--- config.mk ---
export PLATFORM = asap7
export DESIGN_NAME = mips_multicycle_control_flat
export DESIGN_NICKNAME = d
export VERILOG_FILES = /design/src/rtl/mips_multicycle_control_pkg.sv /design/src/rtl/mips_multicycle_control_if.sv /design/src/rtl/mips_alu_decoder.sv /design/src/rtl/mips_multicycle_control.sv /design/src/flat_wrapper.sv
export SDC_FILE = /design/constraint.sdc
export NUM_CORES = 1
export LEC_CHECK = 0
export BUFFER_PORTS_ARGS = -buffer_cell BUFx3_ASAP7_75t_R
export CAP_MARGIN = 15
export CORE_MARGIN = 2
export CORE_UTILIZATION = 35
export CORNER = WC
export CTS_BUF_LIST = BUFx4_ASAP7_75t_R BUFx8_ASAP7_75t_R
export CTS_CLUSTER_SIZE = 8
export DETAILED_ROUTE_END_ITERATION = 16
export GPL_TIMING_DRIVEN = 1
export PLACE_DENSITY = 0.69
export SKIP_LAST_GASP = 1
export SLEW_MARGIN = 20
export SYNTH_ARGS = -nofsm -noshare
export SYNTH_HDL_FRONTEND = slang
export SYNTH_HIERARCHICAL = 1
export SYNTH_MINIMUM_KEEP_SIZE = 0
export SYNTH_SLANG_ARGS = --single-unit
--- constraint.sdc ---
# times in ps, capacitances in fF
create_clock -name clk -period 423 [get_ports clk]
set_input_delay 42.3 -clock clk [delete_from_list [all_inputs] [get_ports clk]]
set_output_delay 42.3 -clock clk [all_outputs]
set_load 10 [all_outputs]
--- src/rtl/mips_multicycle_control_pkg.sv ---
// Shared definitions for the MIPS multicycle main-control FSM.
// Holds the state encoding, instruction field constants, ALU operation codes,
// datapath mux-select constants and the ALU-decoder operation class.
package mips_ctrl_pkg;

  // State encoding; values are visible on a debugger and must not be reordered.
  typedef enum logic [3:0] {
    StFetch    = 4'd0,
    StDecode   = 4'd1,
    StMemAddr  = 4'd2,
    StMemRead  = 4'd3,
    StMemWb    = 4'd4,
    StMemWrite = 4'd5,
    StExecute  = 4'd6,
    StAluWb    = 4'd7,
    StBranch   = 4'd8,
    StJump     = 4'd9,
    StAddiExec = 4'd10,
    StAddiWb   = 4'd11,
    StHalt     = 4'd12
  } state_e;

  localparam logic [3:0] STATE_FETCH = 4'd0;

  // Opcodes (instr[31:26])
  localparam logic [5:0] OP_RTYPE = 6'b000000;
  localparam logic [5:0] OP_LW    = 6'b100011;
  localparam logic [5:0] OP_SW    = 6'b101011;
  localparam logic [5:0] OP_BEQ   = 6'b000100;
  localparam logic [5:0] OP_J     = 6'b000010;
  localparam logic [5:0] OP_ADDI  = 6'b001000;

  // R-type funct codes (instr[5:0])
  localparam logic [5:0] FN_ADD = 6'b100000;
  localparam logic [5:0] FN_SUB = 6'b100010;

  // ALU operation codes
  localparam logic [2:0] ALU_ADD = 3'b010;
  localparam logic [2:0] ALU_SUB = 3'b110;

  // ALU A mux
  localparam logic       SRC_A_PC  = 1'b0;
  localparam logic       SRC_A_REG = 1'b1;
  // ALU B mux
  localparam logic [1:0] SRC_B_RT      = 2'b00;
  localparam logic [1:0] SRC_B_FOUR    = 2'b01;
  localparam logic [1:0] SRC_B_IMM     = 2'b10;
  localparam logic [1:0] SRC_B_IMM_SH2 = 2'b11;
  // Next-PC mux
  localparam logic [1:0] PC_SRC_ALU    = 2'b00;
  localparam logic [1:0] PC_SRC_ALUOUT = 2'b01;
  localparam logic [1:0] PC_SRC_JUMP   = 2'b10;

  // Class of ALU operation requested by the FSM; AluFunct defers to the funct field.
  typedef enum logic [1:0] {
    AluNone  = 2'd0,
    AluAdd   = 2'd1,
    AluSub   = 2'd2,
    AluFunct = 2'd3
  } alu_op_e;

  function automatic logic is_rtype_alu(logic [5:0] funct);
    return (funct == FN_ADD) || (funct == FN_SUB);
  endfunction

endpackage

--- src/rtl/mips_multicycle_control_if.sv ---
// Control bundle between the main-control FSM and the MIPS datapath.
// master: the controller (consumes opcode/funct/zero, drives all controls).
// slave:  the datapath side.
// With MIPS_ILLEGAL_TRAP_EN defined the bundle also carries illegal_instr.
interface mips_multicycle_control_if;
  logic [5:0] opcode;
  logic [5:0] funct;
  logic       zero;
  logic       pc_en;
  logic       pc_write_cond;
  logic       i_or_d;
  logic       mem_read;
  logic       mem_write;
  logic       ir_write;
  logic       mem_to_reg;
  logic       reg_dst;
  logic       reg_write;
  logic       alu_src_a;
  logic [1:0] alu_src_b;
  logic [1:0] pc_source;
  logic [2:0] alu_control;
`ifdef MIPS_ILLEGAL_TRAP_EN
  logic       illegal_instr;
`endif

  modport master (
    input  opcode, funct, zero,
`ifdef MIPS_ILLEGAL_TRAP_EN
    output illegal_instr,
`endif
    output pc_en, pc_write_cond, i_or_d, mem_read, mem_write, ir_write,
    output mem_to_reg, reg_dst, reg_write, alu_src_a, alu_src_b, pc_source, alu_control
  );

  modport slave (
    output opcode, funct, zero,
`ifdef MIPS_ILLEGAL_TRAP_EN
    input  illegal_instr,
`endif
    input  pc_en, pc_write_cond, i_or_d, mem_read, mem_write, ir_write,
    input  mem_to_reg, reg_dst, reg_write, alu_src_a, alu_src_b, pc_source, alu_control
  );
endinterface

--- src/rtl/mips_alu_decoder.sv ---
// Combinational ALU control decoder.
// Ports: alu_op (operation class from the FSM), funct (R-type funct field),
//        alu_control (3-bit ALU code; 000 when no operation is requested).
module mips_alu_decoder
  import mips_ctrl_pkg::*;
(
  input  alu_op_e    alu_op,
  input  logic [5:0] funct,
  output logic [2:0] alu_control
);

  always_comb begin
    alu_control = 3'b000;
    case (alu_op)
      AluAdd:   alu_control = ALU_ADD;
      AluSub:   alu_control = ALU_SUB;
      AluFunct: begin
        if (funct == FN_SUB) begin
          alu_control = ALU_SUB;
        end else if (funct == FN_ADD) begin
          alu_control = ALU_ADD;
        end
      end
      default:  alu_control = 3'b000;
    endcase
  end

endmodule

--- src/rtl/mips_multicycle_control.sv ---
// Multicycle main-control FSM for the MIPS datapath.
// Ports: clk (rising edge), reset (synchronous, active-high),
//        bus (mips_multicycle_control_if.master: opcode/funct/zero in, controls out).
// Parameter RESET_STATE selects the state entered on reset (FETCH for normal use).
// Optional macro MIPS_ILLEGAL_TRAP_EN: illegal instructions enter HALT and raise
// illegal_instr until reset; otherwise they retire as a two-cycle NOP.
module mips_multicycle_control
  import mips_ctrl_pkg::*;
#(
  parameter logic [3:0] RESET_STATE = STATE_FETCH
) (
  input logic                      clk,
  input logic                      reset,
  mips_multicycle_control_if.master bus
);

  state_e state_q, state_d;

  logic       pc_write;
  logic       pc_write_cond_raw;
  logic       i_or_d_raw;
  logic       mem_read_raw;
  logic       mem_write_raw;
  logic       ir_write_raw;
  logic       mem_to_reg_raw;
  logic       reg_dst_raw;
  logic       reg_write_raw;
  logic       alu_src_a_raw;
  logic [1:0] alu_src_b_raw;
  logic [1:0] pc_source_raw;
  logic       illegal_raw;
  alu_op_e    alu_op;
  logic [2:0] alu_control_raw;

  always_ff @(posedge clk) begin
    if (reset) begin
      state_q <= state_e'(RESET_STATE);
    end else begin
      state_q <= state_d;
    end
  end

  always_comb begin
    state_d           = StFetch;
    pc_write          = 1'b0;
    pc_write_cond_raw = 1'b0;
    i_or_d_raw        = 1'b0;
    mem_read_raw      = 1'b0;
    mem_write_raw     = 1'b0;
    ir_write_raw      = 1'b0;
    mem_to_reg_raw    = 1'b0;
    reg_dst_raw       = 1'b0;
    reg_write_raw     = 1'b0;
    alu_src_a_raw     = SRC_A_PC;
    alu_src_b_raw     = SRC_B_RT;
    pc_source_raw     = PC_SRC_ALU;
    illegal_raw       = 1'b0;
    alu_op            = AluNone;

    case (state_q)
      StFetch: begin
        mem_read_raw  = 1'b1;
        ir_write_raw  = 1'b1;
        pc_write      = 1'b1;
        alu_src_b_raw = SRC_B_FOUR;
        alu_op        = AluAdd;
        state_d       = StDecode;
      end
      StDecode: begin
        // Speculative branch target into ALUOut
        alu_src_b_raw = SRC_B_IMM_SH2;
        alu_op        = AluAdd;
        if ((bus.opcode == OP_LW) || (bus.opcode == OP_SW)) begin
          state_d = StMemAddr;
        end else if ((bus.opcode == OP_RTYPE) && is_rtype_alu(bus.funct)) begin
          state_d = StExecute;
        end else if (bus.opcode == OP_BEQ) begin
          state_d = StBranch;
        end else if (bus.opcode == OP_J) begin
          state_d = StJump;
        end else if (bus.opcode == OP_ADDI) begin
          state_d = StAddiExec;
        end else begin
`ifdef MIPS_ILLEGAL_TRAP_EN
          state_d = StHalt;
`else
          state_d = StFetch;
`endif
        end
      end
      StMemAddr: begin
        alu_src_a_raw = SRC_A_REG;
        alu_src_b_raw = SRC_B_IMM;
        alu_op        = AluAdd;
        state_d       = (bus.opcode == OP_LW) ? StMemRead : StMemWrite;
      end
      StMemRead: begin
        mem_read_raw = 1'b1;
        i_or_d_raw   = 1'b1;
        state_d      = StMemWb;
      end
      StMemWb: begin
        reg_write_raw  = 1'b1;
        mem_to_reg_raw = 1'b1;
        state_d        = StFetch;
      end
      StMemWrite: begin
        mem_write_raw = 1'b1;
        i_or_d_raw    = 1'b1;
        state_d       = StFetch;
      end
      StExecute: begin
        alu_src_a_raw = SRC_A_REG;
        alu_src_b_raw = SRC_B_RT;
        alu_op        = AluFunct;
        state_d       = StAluWb;
      end
      StAluWb: begin
        reg_write_raw = 1'b1;
        reg_dst_raw   = 1'b1;
        state_d       = StFetch;
      end
      StBranch: begin
        alu_src_a_raw     = SRC_A_REG;
        alu_src_b_raw     = SRC_B_RT;
        alu_op            = AluSub;
        pc_write_cond_raw = 1'b1;
        pc_source_raw     = PC_SRC_ALUOUT;
        state_d           = StFetch;
      end
      StJump: begin
        pc_write      = 1'b1;
        pc_source_raw = PC_SRC_JUMP;
        state_d       = StFetch;
      end
      StAddiExec: begin
        alu_src_a_raw = SRC_A_REG;
        alu_src_b_raw = SRC_B_IMM;
        alu_op        = AluAdd;
        state_d       = StAddiWb;
      end
      StAddiWb: begin
        reg_write_raw = 1'b1;
        state_d       = StFetch;
      end
`ifdef MIPS_ILLEGAL_TRAP_EN
      StHalt: begin
        illegal_raw = 1'b1;
        state_d     = StHalt;
      end
`endif
      // Unused encodings: all outputs idle, recover to FETCH
      default: state_d = StFetch;
    endcase
  end

  mips_alu_decoder u_alu_decoder (
    .alu_op      (alu_op),
    .funct       (bus.funct),
    .alu_control (alu_control_raw)
  );

  // Every output is held at zero while reset is asserted
  assign bus.pc_en         = ~reset & (pc_write | (pc_write_cond_raw & bus.zero));
  assign bus.pc_write_cond = ~reset & pc_write_cond_raw;
  assign bus.i_or_d        = ~reset & i_or_d_raw;
  assign bus.mem_read      = ~reset & mem_read_raw;
  assign bus.mem_write     = ~reset & mem_write_raw;
  assign bus.ir_write      = ~reset & ir_write_raw;
  assign bus.mem_to_reg    = ~reset & mem_to_reg_raw;
  assign bus.reg_dst       = ~reset & reg_dst_raw;
  assign bus.reg_write     = ~reset & reg_write_raw;
  assign bus.alu_src_a     = ~reset & alu_src_a_raw;
  assign bus.alu_src_b     = reset ? 2'b00 : alu_src_b_raw;
  assign bus.pc_source     = reset ? 2'b00 : pc_source_raw;
  assign bus.alu_control   = reset ? 3'b000 : alu_control_raw;
`ifdef MIPS_ILLEGAL_TRAP_EN
  assign bus.illegal_instr = ~reset & illegal_raw;
`else
  logic unused_illegal;
  assign unused_illegal = illegal_raw;
`endif

endmodule

--- src/flat_wrapper.sv ---
// flat-port wrapper written by rule: the top's interface ports become plain ports
module mips_multicycle_control_flat import mips_ctrl_pkg::*;
#(
  parameter logic [3:0] RESET_STATE = STATE_FETCH
)
  (clk, reset, bus_opcode, bus_funct, bus_zero, bus_pc_en, bus_pc_write_cond, bus_i_or_d, bus_mem_read, bus_mem_write, bus_ir_write, bus_mem_to_reg, bus_reg_dst, bus_reg_write, bus_alu_src_a, bus_alu_src_b, bus_pc_source, bus_alu_control);
  mips_multicycle_control_if bus_i ();
  input logic clk;
  input logic reset;
  input wire logic [$bits(bus_i.opcode)-1:0] bus_opcode;
  input wire logic [$bits(bus_i.funct)-1:0] bus_funct;
  input wire logic [$bits(bus_i.zero)-1:0] bus_zero;
  output wire logic [$bits(bus_i.pc_en)-1:0] bus_pc_en;
  output wire logic [$bits(bus_i.pc_write_cond)-1:0] bus_pc_write_cond;
  output wire logic [$bits(bus_i.i_or_d)-1:0] bus_i_or_d;
  output wire logic [$bits(bus_i.mem_read)-1:0] bus_mem_read;
  output wire logic [$bits(bus_i.mem_write)-1:0] bus_mem_write;
  output wire logic [$bits(bus_i.ir_write)-1:0] bus_ir_write;
  output wire logic [$bits(bus_i.mem_to_reg)-1:0] bus_mem_to_reg;
  output wire logic [$bits(bus_i.reg_dst)-1:0] bus_reg_dst;
  output wire logic [$bits(bus_i.reg_write)-1:0] bus_reg_write;
  output wire logic [$bits(bus_i.alu_src_a)-1:0] bus_alu_src_a;
  output wire logic [$bits(bus_i.alu_src_b)-1:0] bus_alu_src_b;
  output wire logic [$bits(bus_i.pc_source)-1:0] bus_pc_source;
  output wire logic [$bits(bus_i.alu_control)-1:0] bus_alu_control;
  assign bus_i.opcode = bus_opcode;
  assign bus_i.funct = bus_funct;
  assign bus_i.zero = bus_zero;
  assign bus_pc_en = bus_i.pc_en;
  assign bus_pc_write_cond = bus_i.pc_write_cond;
  assign bus_i_or_d = bus_i.i_or_d;
  assign bus_mem_read = bus_i.mem_read;
  assign bus_mem_write = bus_i.mem_write;
  assign bus_ir_write = bus_i.ir_write;
  assign bus_mem_to_reg = bus_i.mem_to_reg;
  assign bus_reg_dst = bus_i.reg_dst;
  assign bus_reg_write = bus_i.reg_write;
  assign bus_alu_src_a = bus_i.alu_src_a;
  assign bus_alu_src_b = bus_i.alu_src_b;
  assign bus_pc_source = bus_i.pc_source;
  assign bus_alu_control = bus_i.alu_control;
  mips_multicycle_control #(.RESET_STATE(RESET_STATE)) u_core (.clk(clk), .reset(reset), .bus(bus_i));
endmodule
=== Word-level counts from Yosys, hierarchy flattened ===
Cells that the tools add are included.

* Equal/unequal tests: 21
* Bitwise gates (word level): 13
* Multiplexer cells: 26
* Reductions and logical operators: 12

{| class="wikitable"
|+ Operators with widths
! cell !! count
|-
| equality test 6 bit (second input constant) || 4
|-
| one-hot mux 4 bit (6 select lines) || 1
|-
| two-way mux 4 bit || 5
|-
| equality test 4 x 3 -> 1 bit (second input constant) || 4
|-
| equality test 4 bit (second input constant) || 4
|-
| one-hot mux 2 bit (3 select lines) || 2
|-
| bitwise AND 1 bit || 11
|-
| two-way mux 1 bit || 10
|-
| two-way mux 3 bit || 3
|-
| one-hot mux 3 bit (3 select lines) || 1
|-
| equality test 4 x 2 -> 1 bit (second input constant) || 2
|-
| OR reduction 2 bit || 4
|-
| OR reduction 4 bit || 2
|-
| equality test 6 x 2 -> 1 bit (second input constant) || 1
|-
| equality test 6 x 3 -> 1 bit (second input constant) || 1
|-
| equality test 6 x 4 -> 1 bit (second input constant) || 1
|-
| logical NOT 6 bit || 1
|-
| two-way mux 2 bit || 3
|-
| equality test 2 bit (second input constant) || 2
|-
| equality test 4 x 1 -> 1 bit (second input constant) || 1
|-
| logical NOT 4 bit || 1
|-
| one-hot mux 2 bit (2 select lines) || 1
|-
| OR reduction 3 bit || 1
|-
| equality test 2 x 1 -> 1 bit (second input constant) || 1
|-
| 4 further kinds || 5
|}

* Word-level logic and storage cells: 73
* Register bits: 4
* Input bits: 15

=== Depth between registers and ports, before layout ===
Gate-level depths: netlist (run 1).

* Depth in word-level cells: 7
* Depth in mapped cells: 8
* Mapped depth without buffers: 7

=== By module ===
The synthesis (run 1) kept the hierarchy.

{| class="wikitable"
|+ Modules (own cells, without submodules)
! module !! sequential area each (sq um) !! cells an instance !! area each (sq um) !! instances
|-
| mips_multicycle_control || 1.166 || 87 || 9.681 || 1
|-
| mips_alu_decoder || 0.000 || 12 || 0.933 || 1
|}

=== Least setup slack after synthesis (run 1) ===
OpenSTA, ideal clock, no wires.

* Path type: register to output
* Start point: register u_core.state_q[0]
* End point: output bus_alu_control[1]
* Path buffers: 1
* Cell stages (with the launch flop): 8
* Setup slack: 2.7 ps
* Required time: 380.7 ps
* Arrival: 378.0 ps
* Cell sequence: DFFHQNx1 BUFx2 AND2x2 OA21x2 AO21x1 AND2x2 AOI21x1 AND2x2

* Longest elaborated chain between the ends: 6

{| class="wikitable"
|+ Ends and longest elaborated chain
! element !! RTL line !! text
|-
| start: declaration || mips_multicycle_control.sv:17 || <nowiki>state_e state_q, state_d;</nowiki>
|-
| start signal: assignment || mips_multicycle_control.sv:37 || <nowiki>state_q <= state_e'(RESET_STATE);</nowiki>
|-
| start signal: assignment || mips_multicycle_control.sv:39 || <nowiki>state_q <= state_d;</nowiki>
|-
| equality test 4 x 2 -> 1 bit, or another cell as far along || mips_multicycle_control.sv:60 || <nowiki>case (state_q)</nowiki>
|-
| OR reduction 4 bit (no source line) || n/a ||
|-
| one-hot mux 2 bit (3 select lines) (*) || mips_multicycle_control.sv:60 ||
|-
| named net u_core.alu_op[0] || mips_multicycle_control.sv:32 || <nowiki>alu_op_e alu_op;</nowiki>
|-
| equality test 2 bit or equality test 2 x 1 -> 1 bit (tied branches) || mips_alu_decoder.sv:14 || <nowiki>case (alu_op)</nowiki>
|-
| one-hot mux 3 bit (3 select lines) (*) || mips_alu_decoder.sv:14 ||
|-
| named net u_core.alu_control_raw[1] || mips_multicycle_control.sv:33 || <nowiki>logic [2:0] alu_control_raw;</nowiki>
|-
| two-way mux 3 bit (*) || mips_multicycle_control.sv:176 || <nowiki>assign bus.alu_control = reset ? 3'b000 : alu_control_raw;</nowiki>
|-
| end: declaration || flat_wrapper.sv:25 || <nowiki>output wire logic [$bits(bus_i.alu_control)-1:0] bus_alu_control;</nowiki>
|}

The timed path passes the listed nets; every way through them passes the cells marked *.

=== Worst setup path in the final report (run 1) ===
* Start point: register u_core.state_q[1]
* End point: output bus_alu_control[1]

Same word-level chain as after synthesis.

==> flow_summary.yaml, run 1 <==
clock_network:
  clkLatencyLatePin_ps: 63
  tritoncts_clock_tree: "built"
  ctsHtreeMaxLevel: 1
  max-clock-path-buffers: 2
  cts_hold_buf: 0
  clkSinkCount: 4
  clk_pin_slew_worst_paths_ps: 16
  cts_inserted_buffers: 3
  clk_root_buffer_cell: "BUFx4"
worst_setup_path:
  regToRegSetupSlack_ps: 101
  critical_path.startpoint_type: "register"
  crit_arrival_ps: 402
  highest_fanout_seen_on_the_critical_path: 4
  critPathBufInv: 2
  largest_delay_share_family_worst_path: "simple AND/OR/NAND/NOR gates"
  criticalPathCategory: "register to output pin"
  critical-path-max-stage-delay_ps: 88
  critPathMostFrequentCell: "AND2x2"
  critPathSlowestCell: "DFFHQNx1"
  r2r_cells: 6
  crit_path_cell_trace: "INVx2, AND2x4, OA21x2, AO21x1, AND2x2, AOI21x1, AND2x2, BUFx6f"
  crit_path_end_kind: "output pin"
  r2r-end: "u_core/state_q[1]"
  critPathRequiredTime_ps: 381
  reg2reg_from: "u_core/state_q[3]"
global_route:
  pin_count_of_the_biggest_net_entering_global_routing: 16
  grt_overflow_total: 0
  grt_use_total_pct: 3.80
  grt_pass1_vias: 936
  wire_length_of_the_first_global_routing_pass_um: 438
drt:
  avgRoutedWirePerCell_um: 1.55
  drtIter0Drc: 23
  drtAntennaViolNets: 0
  viasPerCell: 5.42
  topRoutingLayerUsed: "M5"
  routed-via-count: 948
  drc: 0
  routed-wl-m3_um: 116
  firstDrtPassIters: 2
  m4_routed_wl_um: 38
  detail_route.wirelength_um: 272
  wl_m2_um: 104
hold_path:
  whs_endpoint: "u_core/state_q[0]"
  hold_path_class: "input pin to register"
  holdCritStartpoint: "bus_opcode[1]"
  worst_hold_path.num_cells: 3
die:
  die_x_um: 9.51
  core_um2: 28.0
  io_pins: 32
  die_outline_area_um2: 90.4
  fp-row-count: 19
  die_height_um: 9.51
  initial_standard_cell_utilization_of_the_core_pct: 37.9
finish:
  antennaDiodeCount: 0
  largest_regs: "u_core/state_q x4"
  post_route_cells_drive_above_1_share_pct: 56.9
  num-nets-final: 154
  regMostFlops: "u_core/state_q"
  commonest_cells_after_routing_fill_and_taps_aside: "BUFx3 (26), INVx1 (11), AND2x2 (10)"
  layout.cells.most_common: "BUFx3"
  flip_flop_count_of_the_largest_register_all_copies_and_words_added: 4
  syn2layout_area_growth_pct: 44.9
pwr:
  power_frac_clock_pct: 33.8
  seq_power_share_pct: 23.4
  power_per_cell_area_mw_per_mm2: 2590
  p_sw_share_pct: 33.8
  cell_internal_pwr_mw: 0.0261
  share_comb_of_total_power_pct: 42.8
  switching_component_of_the_power_mw: 0.0135
  ir_worst_vdd_uv: 1340
  post_layout_total_power_mw: 0.0398
  power_leakage_nw: 256
sta:
  clock-skew-final_ps: 1.43
  max_slew_margin_pct: 65.5
  peak_freq_mhz: 2250
  clock_period_minus_worst_slack_ps: 445
  worstMarginPinSlew_ps: 110
  final_max_slew_viol_count: 0
  timing.final.crit_share_pct: 105
  timing.hold.ws_ps: 48.0
  grt_setup_unrepaired: "true"
  final-setup-viol-count: 3
  hold_viol: 0
  setup_ws_ps: -21.8
synth:
  netlist_area_um2: 10.6
  synthesized_netlist_cell_count: 99
  syn-mean-instance-area_um2: 0.107
  synth.ff_latch_count: 4
  syn_nets: 114
  yosysUniqueCellTypes: 31
  synth.top_cells.by_area: "DFFHQNx1 (11%), AND2x2 (9.1%), OA21x2 (6.7%), AND3x1 (6.6%), NOR2x1 (6.6%)"
  synth_flop_cell: "DFFHQNx1"
  synth.yosys.seq_area_share_pct: 11.0
  synthArstFlopShare_pct: 0
  yosys_warnings: 34
  post-synth-top-area-fraction_pct: 11.0
  cell_taking_the_most_area_after_synthesis: "DFFHQNx1"
placed_design:
  dp.final_hpwl_um: 225
  place_congestion: 0.481
  minimum_setup_slack_after_placement_ps: 27.3
  count_of_buffers_inserted_at_the_top_level_ports: 30
status:
  failed_checks: "setup timing"
  outcome: "finished, violations left"
flow_run:
  maxCapViolCount: 0
## worst min-delay path: stages
cell and delay (ps):
BUFx3 25, AO32x1 34, AND2x2 28
## power by group through the flow
stage | clock [mW] | sequential (mW) | combinational (mW)
4_1_cts | 0.0136 | 0.00929 | 0.0171
3_3_place_gp | 0 | 0.00948 | 0.0163
3_5_place_dp | 0 | 0.00948 | 0.0164
6_report | 0.0134 | 0.00932 | 0.0171
5_1_grt | 0.0139 | 0.00933 | 0.0178
2_1_floorplan | 0 | 0.00965 | 0.0113
## stage by stage
step / std cells / TNS, ps / area (um^2) / util (%)
2_1_floorplan: 99 / 0 / 10.6 / -
3_3_place_gp: 163 / 0 / 13.9 / 49.5
3_5_place_dp: 163 / 0 / 13.9 / 49.5
4_1_cts: 172 / -41.8 / 15.0 / 53.5
5_1_grt: 175 / -75.5 / 15.4 / 55.0
6_report: 175 / -33.3 / 15.4 / 55.0
## cells in the mapped netlist, types with 3 or more instances
cell      count
AND5x1        3
AO21x1        4
INVx1        12
NOR2x1        8
AOI21x1       3
AND4x1        3
DFFHQNx1      4
AND3x1        8
BUFx2         5
AND2x2       11
OA21x2        7
OR3x1         6
## area by class of cell
class | instances | area, um^2
clock buffer | 3 | 0.306
tap | 38 | 1.11
fill | 159 | 12.6
sequential | 4 | 1.17
multi-input combinational | 71 | 7.87
tie | 1 | 0.0437
inverter | 14 | 0.685
timing repair buffer | 44 | 4.20
## kinds of logic (layout without fill, tap and decap cells)
kind of cell	after synthesis	in the layout	synth area share, %
xor gates and xnor gates	2	2	3.16
buffers and inverters	23	61	15.0
DFF	4	4	11.0
AOI/OAI and AO/OA	19	19	20.2
other	1	1	0.412
adders and majority gates	1	1	1.24
and+or+nand+nor	49	49	49.0
## metal layers
layer | up-vias | track usage, %
M7 | - | 0
M6 | 0 | 0
M5 | 0 | 2.29
M4 | 7 | 2.17
M3 | 44 | 6.75
M2 | 484 | 7.56
M1 | 413 | -
## worst max path at each step
stage	startpoint	to	slack, ps	cells past startpoint
CTS	u_core/state_q[1]	bus_alu_control[1]	-23	7
finish	u_core/state_q[1]	bus_alu_control[1]	-22	8
global placement	u_core/state_q[2]	bus_alu_control[1]	29	9
global route	u_core/state_q[1]	bus_alu_control[1]	-33	8
floorplan	u_core/state_q[0]	bus_alu_control[1]	3	7
detailed placement	u_core/state_q[2]	bus_alu_control[1]	27	9
## what timing repair did
| action | in CTS | in global routing |
|---|---|---|
| endpoints found under the setup margin | 4 | 6 |
| setup buffers | 6 | 3 |
| resized for setup | 14 | 6 |
| pin swaps | 2 | 1 |
Note: power is estimated with default switching activity, not from simulation.
==> run 2: changes to the inputs <==
--- a/config.mk
+++ b/config.mk
@@ -8,13 +8,13 @@
 export BUFFER_PORTS_ARGS = -buffer_cell BUFx3_ASAP7_75t_R
 export CAP_MARGIN = 15
 export CORE_MARGIN = 2
-export CORE_UTILIZATION = 35
+export CORE_UTILIZATION = 51
 export CORNER = WC
 export CTS_BUF_LIST = BUFx4_ASAP7_75t_R BUFx8_ASAP7_75t_R
 export CTS_CLUSTER_SIZE = 8
 export DETAILED_ROUTE_END_ITERATION = 16
 export GPL_TIMING_DRIVEN = 1
-export PLACE_DENSITY = 0.69
+export PLACE_DENSITY = 0.91
 export SKIP_LAST_GASP = 1
 export SLEW_MARGIN = 20
 export SYNTH_ARGS = -nofsm -noshare
==> run 2 against run 1 <==
Net effect: the flow still finishes with violations (setup timing); flip-flop and latch count is the same; count of clock-buffer cells in the layout is the same; clock skew is essentially flat; critical path type unchanged.
==> flow_summary.yaml, run 2 (synthesis gave the netlist of run 1 again) <==
sta:
  clock_period_minus_worst_slack_ps: 440
  timing.hold.ws_ps: 48.0
  final_max_slew_viol_count: 0
  worstMarginPinSlew_ps: 110
  timing.final.crit_share_pct: 104
  clock-skew-final_ps: 1.39
  peak_freq_mhz: 2270
  final-setup-viol-count: 4
  grt_setup_unrepaired: "true"
  hold_viol: 0
  setup_ws_ps: -17.3
  max_slew_margin_pct: 65.5
global_route:
  wire_length_of_the_first_global_routing_pass_um: 463
  pin_count_of_the_biggest_net_entering_global_routing: 16
  grt_use_total_pct: 4.79
  grt_pass1_vias: 1000
  grt_overflow_total: 0
die:
  die_height_um: 8.56
  fp-row-count: 16
  core_um2: 19.4
  initial_standard_cell_utilization_of_the_core_pct: 54.8
  die_outline_area_um2: 73.3
  io_pins: 32
  die_x_um: 8.56
finish:
  largest_regs: "u_core/state_q x4"
  post_route_cells_drive_above_1_share_pct: 58.1
  antennaDiodeCount: 0
  regMostFlops: "u_core/state_q"
  flip_flop_count_of_the_largest_register_all_copies_and_words_added: 4
  syn2layout_area_growth_pct: 43.8
  commonest_cells_after_routing_fill_and_taps_aside: "BUFx3 (26), INVx1 (10)"
  layout.cells.most_common: "BUFx3"
  final_design_area_no_fill_um2: 15.3
  layout.core_utilization_pct: 78.8
  num-nets-final: 153
worst_setup_path:
  criticalPathCategory: "register to output pin"
  regToRegSetupSlack_ps: 93
  reg2reg_from: "u_core/state_q[2]"
  critical_path.startpoint_type: "register"
  crit_arrival_ps: 398
  crit_path_end_kind: "output pin"
  critPathRequiredTime_ps: 381
  crit_start: "u_core/state_q[1]"
  highest_fanout_seen_on_the_critical_path: 3
drt:
  drtIter0Drc: 12
  avgRoutedWirePerCell_um: 1.72
  wl_m2_um: 99
  drtAntennaViolNets: 0
  routed-via-count: 1015
  m4_routed_wl_um: 37
  viasPerCell: 6.04
  detail_route.wirelength_um: 289
  routed-wl-m3_um: 137
  firstDrtPassIters: 4
  drc: 0
clock_network:
  clkLatencyLatePin_ps: 64
  tritoncts_clock_tree: "built"
  cts_hold_buf: 0
  clk_root_buffer_cell: "BUFx4"
  clkSinkCount: 4
  max-clock-path-buffers: 2
  clk_pin_slew_worst_paths_ps: 15
  ctsHtreeMaxLevel: 1
  cts_inserted_buffers: 3
pwr:
  power_per_cell_area_mw_per_mm2: 2630
  post_layout_total_power_mw: 0.0401
  ir_worst_vdd_uv: 1090
  power_leakage_nw: 261
placed_design:
  count_of_buffers_inserted_at_the_top_level_ports: 30
  placed_cell_area_um2: 13.6
  place_congestion: 0.505
  dp.final_hpwl_um: 234
status:
  outcome: "finished, violations left"
  failed_checks: "setup timing"
flow_run:
  maxCapViolCount: 0
hold_path:
  hold_path_class: "input pin to register"
  holdCritStartpoint: "bus_opcode[1]"
==> run 2: cell types whose count changed in the layout (fill, tap and decap cells not counted) <==
cell,delta
INVx2,+1
AO21x2,+1
BUFx4f,-2
INVx1,-1
BUFx6f,+1
AND2x4,+2
AND2x2,-2
AO21x1,-1
==> run 2: final timing paths <==
kind                              to  cells past startpoint
setup / recovery  bus_alu_control[1]                      8
hold / removal     u_core/state_q[0]                      3
setup reg to reg   u_core/state_q[3]                      6
hold reg to reg    u_core/state_q[2]                      4
==> run 2: power breakdown <==
part | switching, mW | internal [mW] | total, mW
Combinational | 0.00987 | 0.00718 | 0.0173
Sequential | 0.000187 | 0.00913 | 0.00933
Clock | 0.00360 | 0.00986 | 0.0135
Total | 0.0137 | 0.0262 | 0.0401
==> run 2: cell type report <==
cell class                 count  area [um^2]
tie                            1       0.0437
tap                           32        0.933
multi-input combinational     71         8.00
fill                         114         4.10
inverter                      14        0.700
sequential                     4         1.17
timing repair buffer          43         4.11
clock buffer                   3        0.306
==> run 2: layer usage <==
metal | track usage, % | share of wire [%] | up-vias
M7 | 0 | 0 | -
M5 | 2.24 | 4.8 | 0
M1 | - | - | 412
M6 | 0 | 0 | 0
M4 | 2.54 | 13 | 12
M2 | 8.77 | 34 | 513
M3 | 9.72 | 47 | 78
==> run 2: repair_timing <==
| action | 4_1_cts | 5_1_grt |
|---|---|---|
| pin swaps | 3 | 2 |
| resized for setup | 18 | 5 |
| setup buffers | 7 | 1 |
| setup endpoints to repair | 6 | 6 |
==> run 2: worst max-delay path, cell delays in order, from the launching register on <==
cell and delay [ps]:
DFFHQNx1 89, INVx2 24, AND2x4 34, OA21x2 25
AO21x2 46, AND2x4 33, AOI21x1 15, AND2x2 32
BUFx6f 34
==> run 2: per-stage QoR <==
stage | setup TNS (ps) | setup slack (ps) | instances
3_3_place_gp | 0 | 25.8 | 157
4_1_cts | -35.7 | -18.9 | 167
3_5_place_dp | 0 | 13.6 | 157
2_1_floorplan | 0 | 2.65 | 99
6_report | -45.4 | -17.3 | 168
5_1_grt | -106 | -30.2 | 168
==> run 3: changes to the inputs <==
--- a/config.mk
+++ b/config.mk
@@ -7,14 +7,16 @@
 export LEC_CHECK = 0
 export BUFFER_PORTS_ARGS = -buffer_cell BUFx3_ASAP7_75t_R
 export CAP_MARGIN = 15
+export CELL_PAD_IN_SITES_DETAIL_PLACEMENT = 1
+export CELL_PAD_IN_SITES_GLOBAL_PLACEMENT = 1
 export CORE_MARGIN = 2
-export CORE_UTILIZATION = 51
+export CORE_UTILIZATION = 37
 export CORNER = WC
 export CTS_BUF_LIST = BUFx4_ASAP7_75t_R BUFx8_ASAP7_75t_R
 export CTS_CLUSTER_SIZE = 8
 export DETAILED_ROUTE_END_ITERATION = 16
 export GPL_TIMING_DRIVEN = 1
-export PLACE_DENSITY = 0.91
+export PLACE_DENSITY = 0.9
 export SKIP_LAST_GASP = 1
 export SLEW_MARGIN = 20
 export SYNTH_ARGS = -nofsm -noshare
==> run 3 against run 2 <==
Net effect: the run still ends with setup timing unresolved; non-clock buffer count increased by 1; combinational power about the same; cell count increased by 4.2%; maximum frequency decreased by 3.3%; utilization decreased by 22 points; count of clock-buffer cells in the layout unchanged; hold slack improved by 0.74 ps; critical path depth unchanged; flip-flop and latch count unchanged; register-to-register slack improved by 11 ps; sequential power decreased by 0.8%; largest cell class unchanged.
==> flow_summary.yaml, run 3 (synthesis gave the netlist of run 1 again) <==
status:
  outcome: "finished, violations left"
  failed_checks: "setup timing"
die:
  initial_standard_cell_utilization_of_the_core_pct: 39.1
  core_um2: 27.1
  die_x_um: 9.36
  die_height_um: 9.36
  fp-row-count: 19
  die_outline_area_um2: 87.5
  io_pins: 32
finish:
  layout.core_utilization_pct: 56.8
  post_route_cells_drive_above_1_share_pct: 56.9
  commonest_cells_after_routing_fill_and_taps_aside: "BUFx3 (28), INVx1 (11), AND2x2 (9)"
  regMostFlops: "u_core/state_q"
  antennaDiodeCount: 0
  layout.filler_cells: 232
  num-nets-final: 154
  flip_flop_count_of_the_largest_register_all_copies_and_words_added: 4
  largest_regs: "u_core/state_q x4"
  final_cells: 175
  syn2layout_area_growth_pct: 45.2
  layout.cells.most_common: "BUFx3"
worst_setup_path:
  regToRegSetupSlack_ps: 104
  crit_path_end: "bus_alu_control[1]"
  crit_start: "u_core/state_q[2]"
  r2r_cells: 5
  critPathRequiredTime_ps: 381
  highest_fanout_seen_on_the_critical_path: 3
  crit_path_end_kind: "output pin"
  crit_arrival_ps: 413
  criticalPathCategory: "register to output pin"
  r2r-end: "u_core/state_q[1]"
  critical_path.startpoint_type: "register"
  reg2reg_from: "u_core/state_q[2]"
global_route:
  grt_use_total_pct: 3.93
  grt_pass1_vias: 953
  grt_overflow_total: 0
  wire_length_of_the_first_global_routing_pass_um: 458
  pin_count_of_the_biggest_net_entering_global_routing: 16
flow_run:
  maxCapViolCount: 0
pwr:
  ir_worst_vdd_uv: 1050
  post_layout_total_power_mw: 0.0395
  power_per_cell_area_mw_per_mm2: 2560
  power_leakage_nw: 260
sta:
  final_max_slew_viol_count: 0
  peak_freq_mhz: 2200
  clock-skew-final_ps: 1.22
  final-setup-viol-count: 5
  setup_ws_ps: -32.2
  grt_setup_unrepaired: "true"
  hold_viol: 0
  clock_period_minus_worst_slack_ps: 455
  worstMarginPinSlew_ps: 107
  fin_setup_tns_ps: -62.4
  timing.final.crit_share_pct: 108
  max_slew_margin_pct: 66.7
clock_network:
  clk_root_buffer_cell: "BUFx4"
  max-clock-path-buffers: 2
  tritoncts_clock_tree: "built"
  cts_inserted_buffers: 3
  clk_pin_slew_worst_paths_ps: 15
  cts_hold_buf: 0
  clkLatencyLatePin_ps: 63
  clkSinkCount: 4
  ctsHtreeMaxLevel: 1
placed_design:
  count_of_buffers_inserted_at_the_top_level_ports: 30
  place_congestion: 0.491
  dp.cells: 163
  dp.final_hpwl_um: 236
drt:
  drtIter0Drc: 19
  firstDrtPassIters: 2
  routed-via-count: 941
  detail_route.wirelength_um: 289
  routed-wl-m3_um: 136
  wl_m2_um: 109
  avgRoutedWirePerCell_um: 1.65
  viasPerCell: 5.38
  m4_routed_wl_um: 34
  drtAntennaViolNets: 0
  drc: 0
hold_path:
  hold_path_class: "input pin to register"
[run 3: cell count changes in the layout (fill, tap and decap cells not counted), sizes merged]
cell  previous run  this run
BUF             46        47
[run 3: layout make-up]
cell class	instances	area [um^2]	area share, %
tie cells	1	0.0437	0.284
well taps	38	1.11	7.19
multi-input cells	71	7.93	51.5
clock buffers	3	0.306	1.99
flip-flops and latches	4	1.17	7.57
repair buffers	44	4.20	27.2
inverters	14	0.656	4.26
[run 3: worst min-delay path by stage]
stage	from	endpoint	cells past startpoint
6_report	bus_opcode[1]	u_core/state_q[0]	3
3_5_place_dp	bus_opcode[1]	u_core/state_q[0]	3
5_1_grt	bus_opcode[1]	u_core/state_q[0]	3
4_1_cts	bus_opcode[1]	u_core/state_q[0]	3
2_1_floorplan	bus_opcode[1]	u_core/state_q[0]	2
3_3_place_gp	bus_opcode[1]	u_core/state_q[0]	3
[run 3: stage by stage]
stage | setup slack (ps) | instance area (um^2) | hold slack, ps
after floorplan | 2.65 | 10.6 | 83.9
after global placement | 19.3 | 13.9 | 115
after detailed placement | 12.5 | 13.9 | 116
after CTS | -32.9 | 14.8 | 48.8
after global routing | -41.0 | 15.4 | 49.9
final | -32.2 | 15.4 | 48.7
[run 3: power by group]
| part | switching, mW | total (mW) | internal, mW | leakage [nW] |
|---|---|---|---|---|
| sequential | 0.000114 | 0.00926 | 0.00913 | 10.5 |
| clock | 0.00327 | 0.0131 | 0.00985 | 4.95 |
| combinational | 0.00980 | 0.0171 | 0.00708 | 244 |
[run 3: per-layer routing]
layer,global-route usage [%],up-vias,part of all wire [%]
M1,-,413,-
M2,7.62,468,38
M3,7.87,50,47
M4,2.22,10,12
M5,1.40,0,2.8
M6,0,0,0
M7,0,-,0
[run 3: critical path: stages, from the launching register on]
cell	delay [ps]
DFFHQNx1	96
BUFx3	43
AND2x4	30
AO21x1	34
AND2x4	34
AND2x4	28
AOI21x1	15
AND2x2	34
BUFx6f	34
[run 3: what timing repair did]
item	CTS	global route
setup endpoints to repair	5	6
gates resized for setup	8	9
setup buffers	5	4
pin swaps	1	0
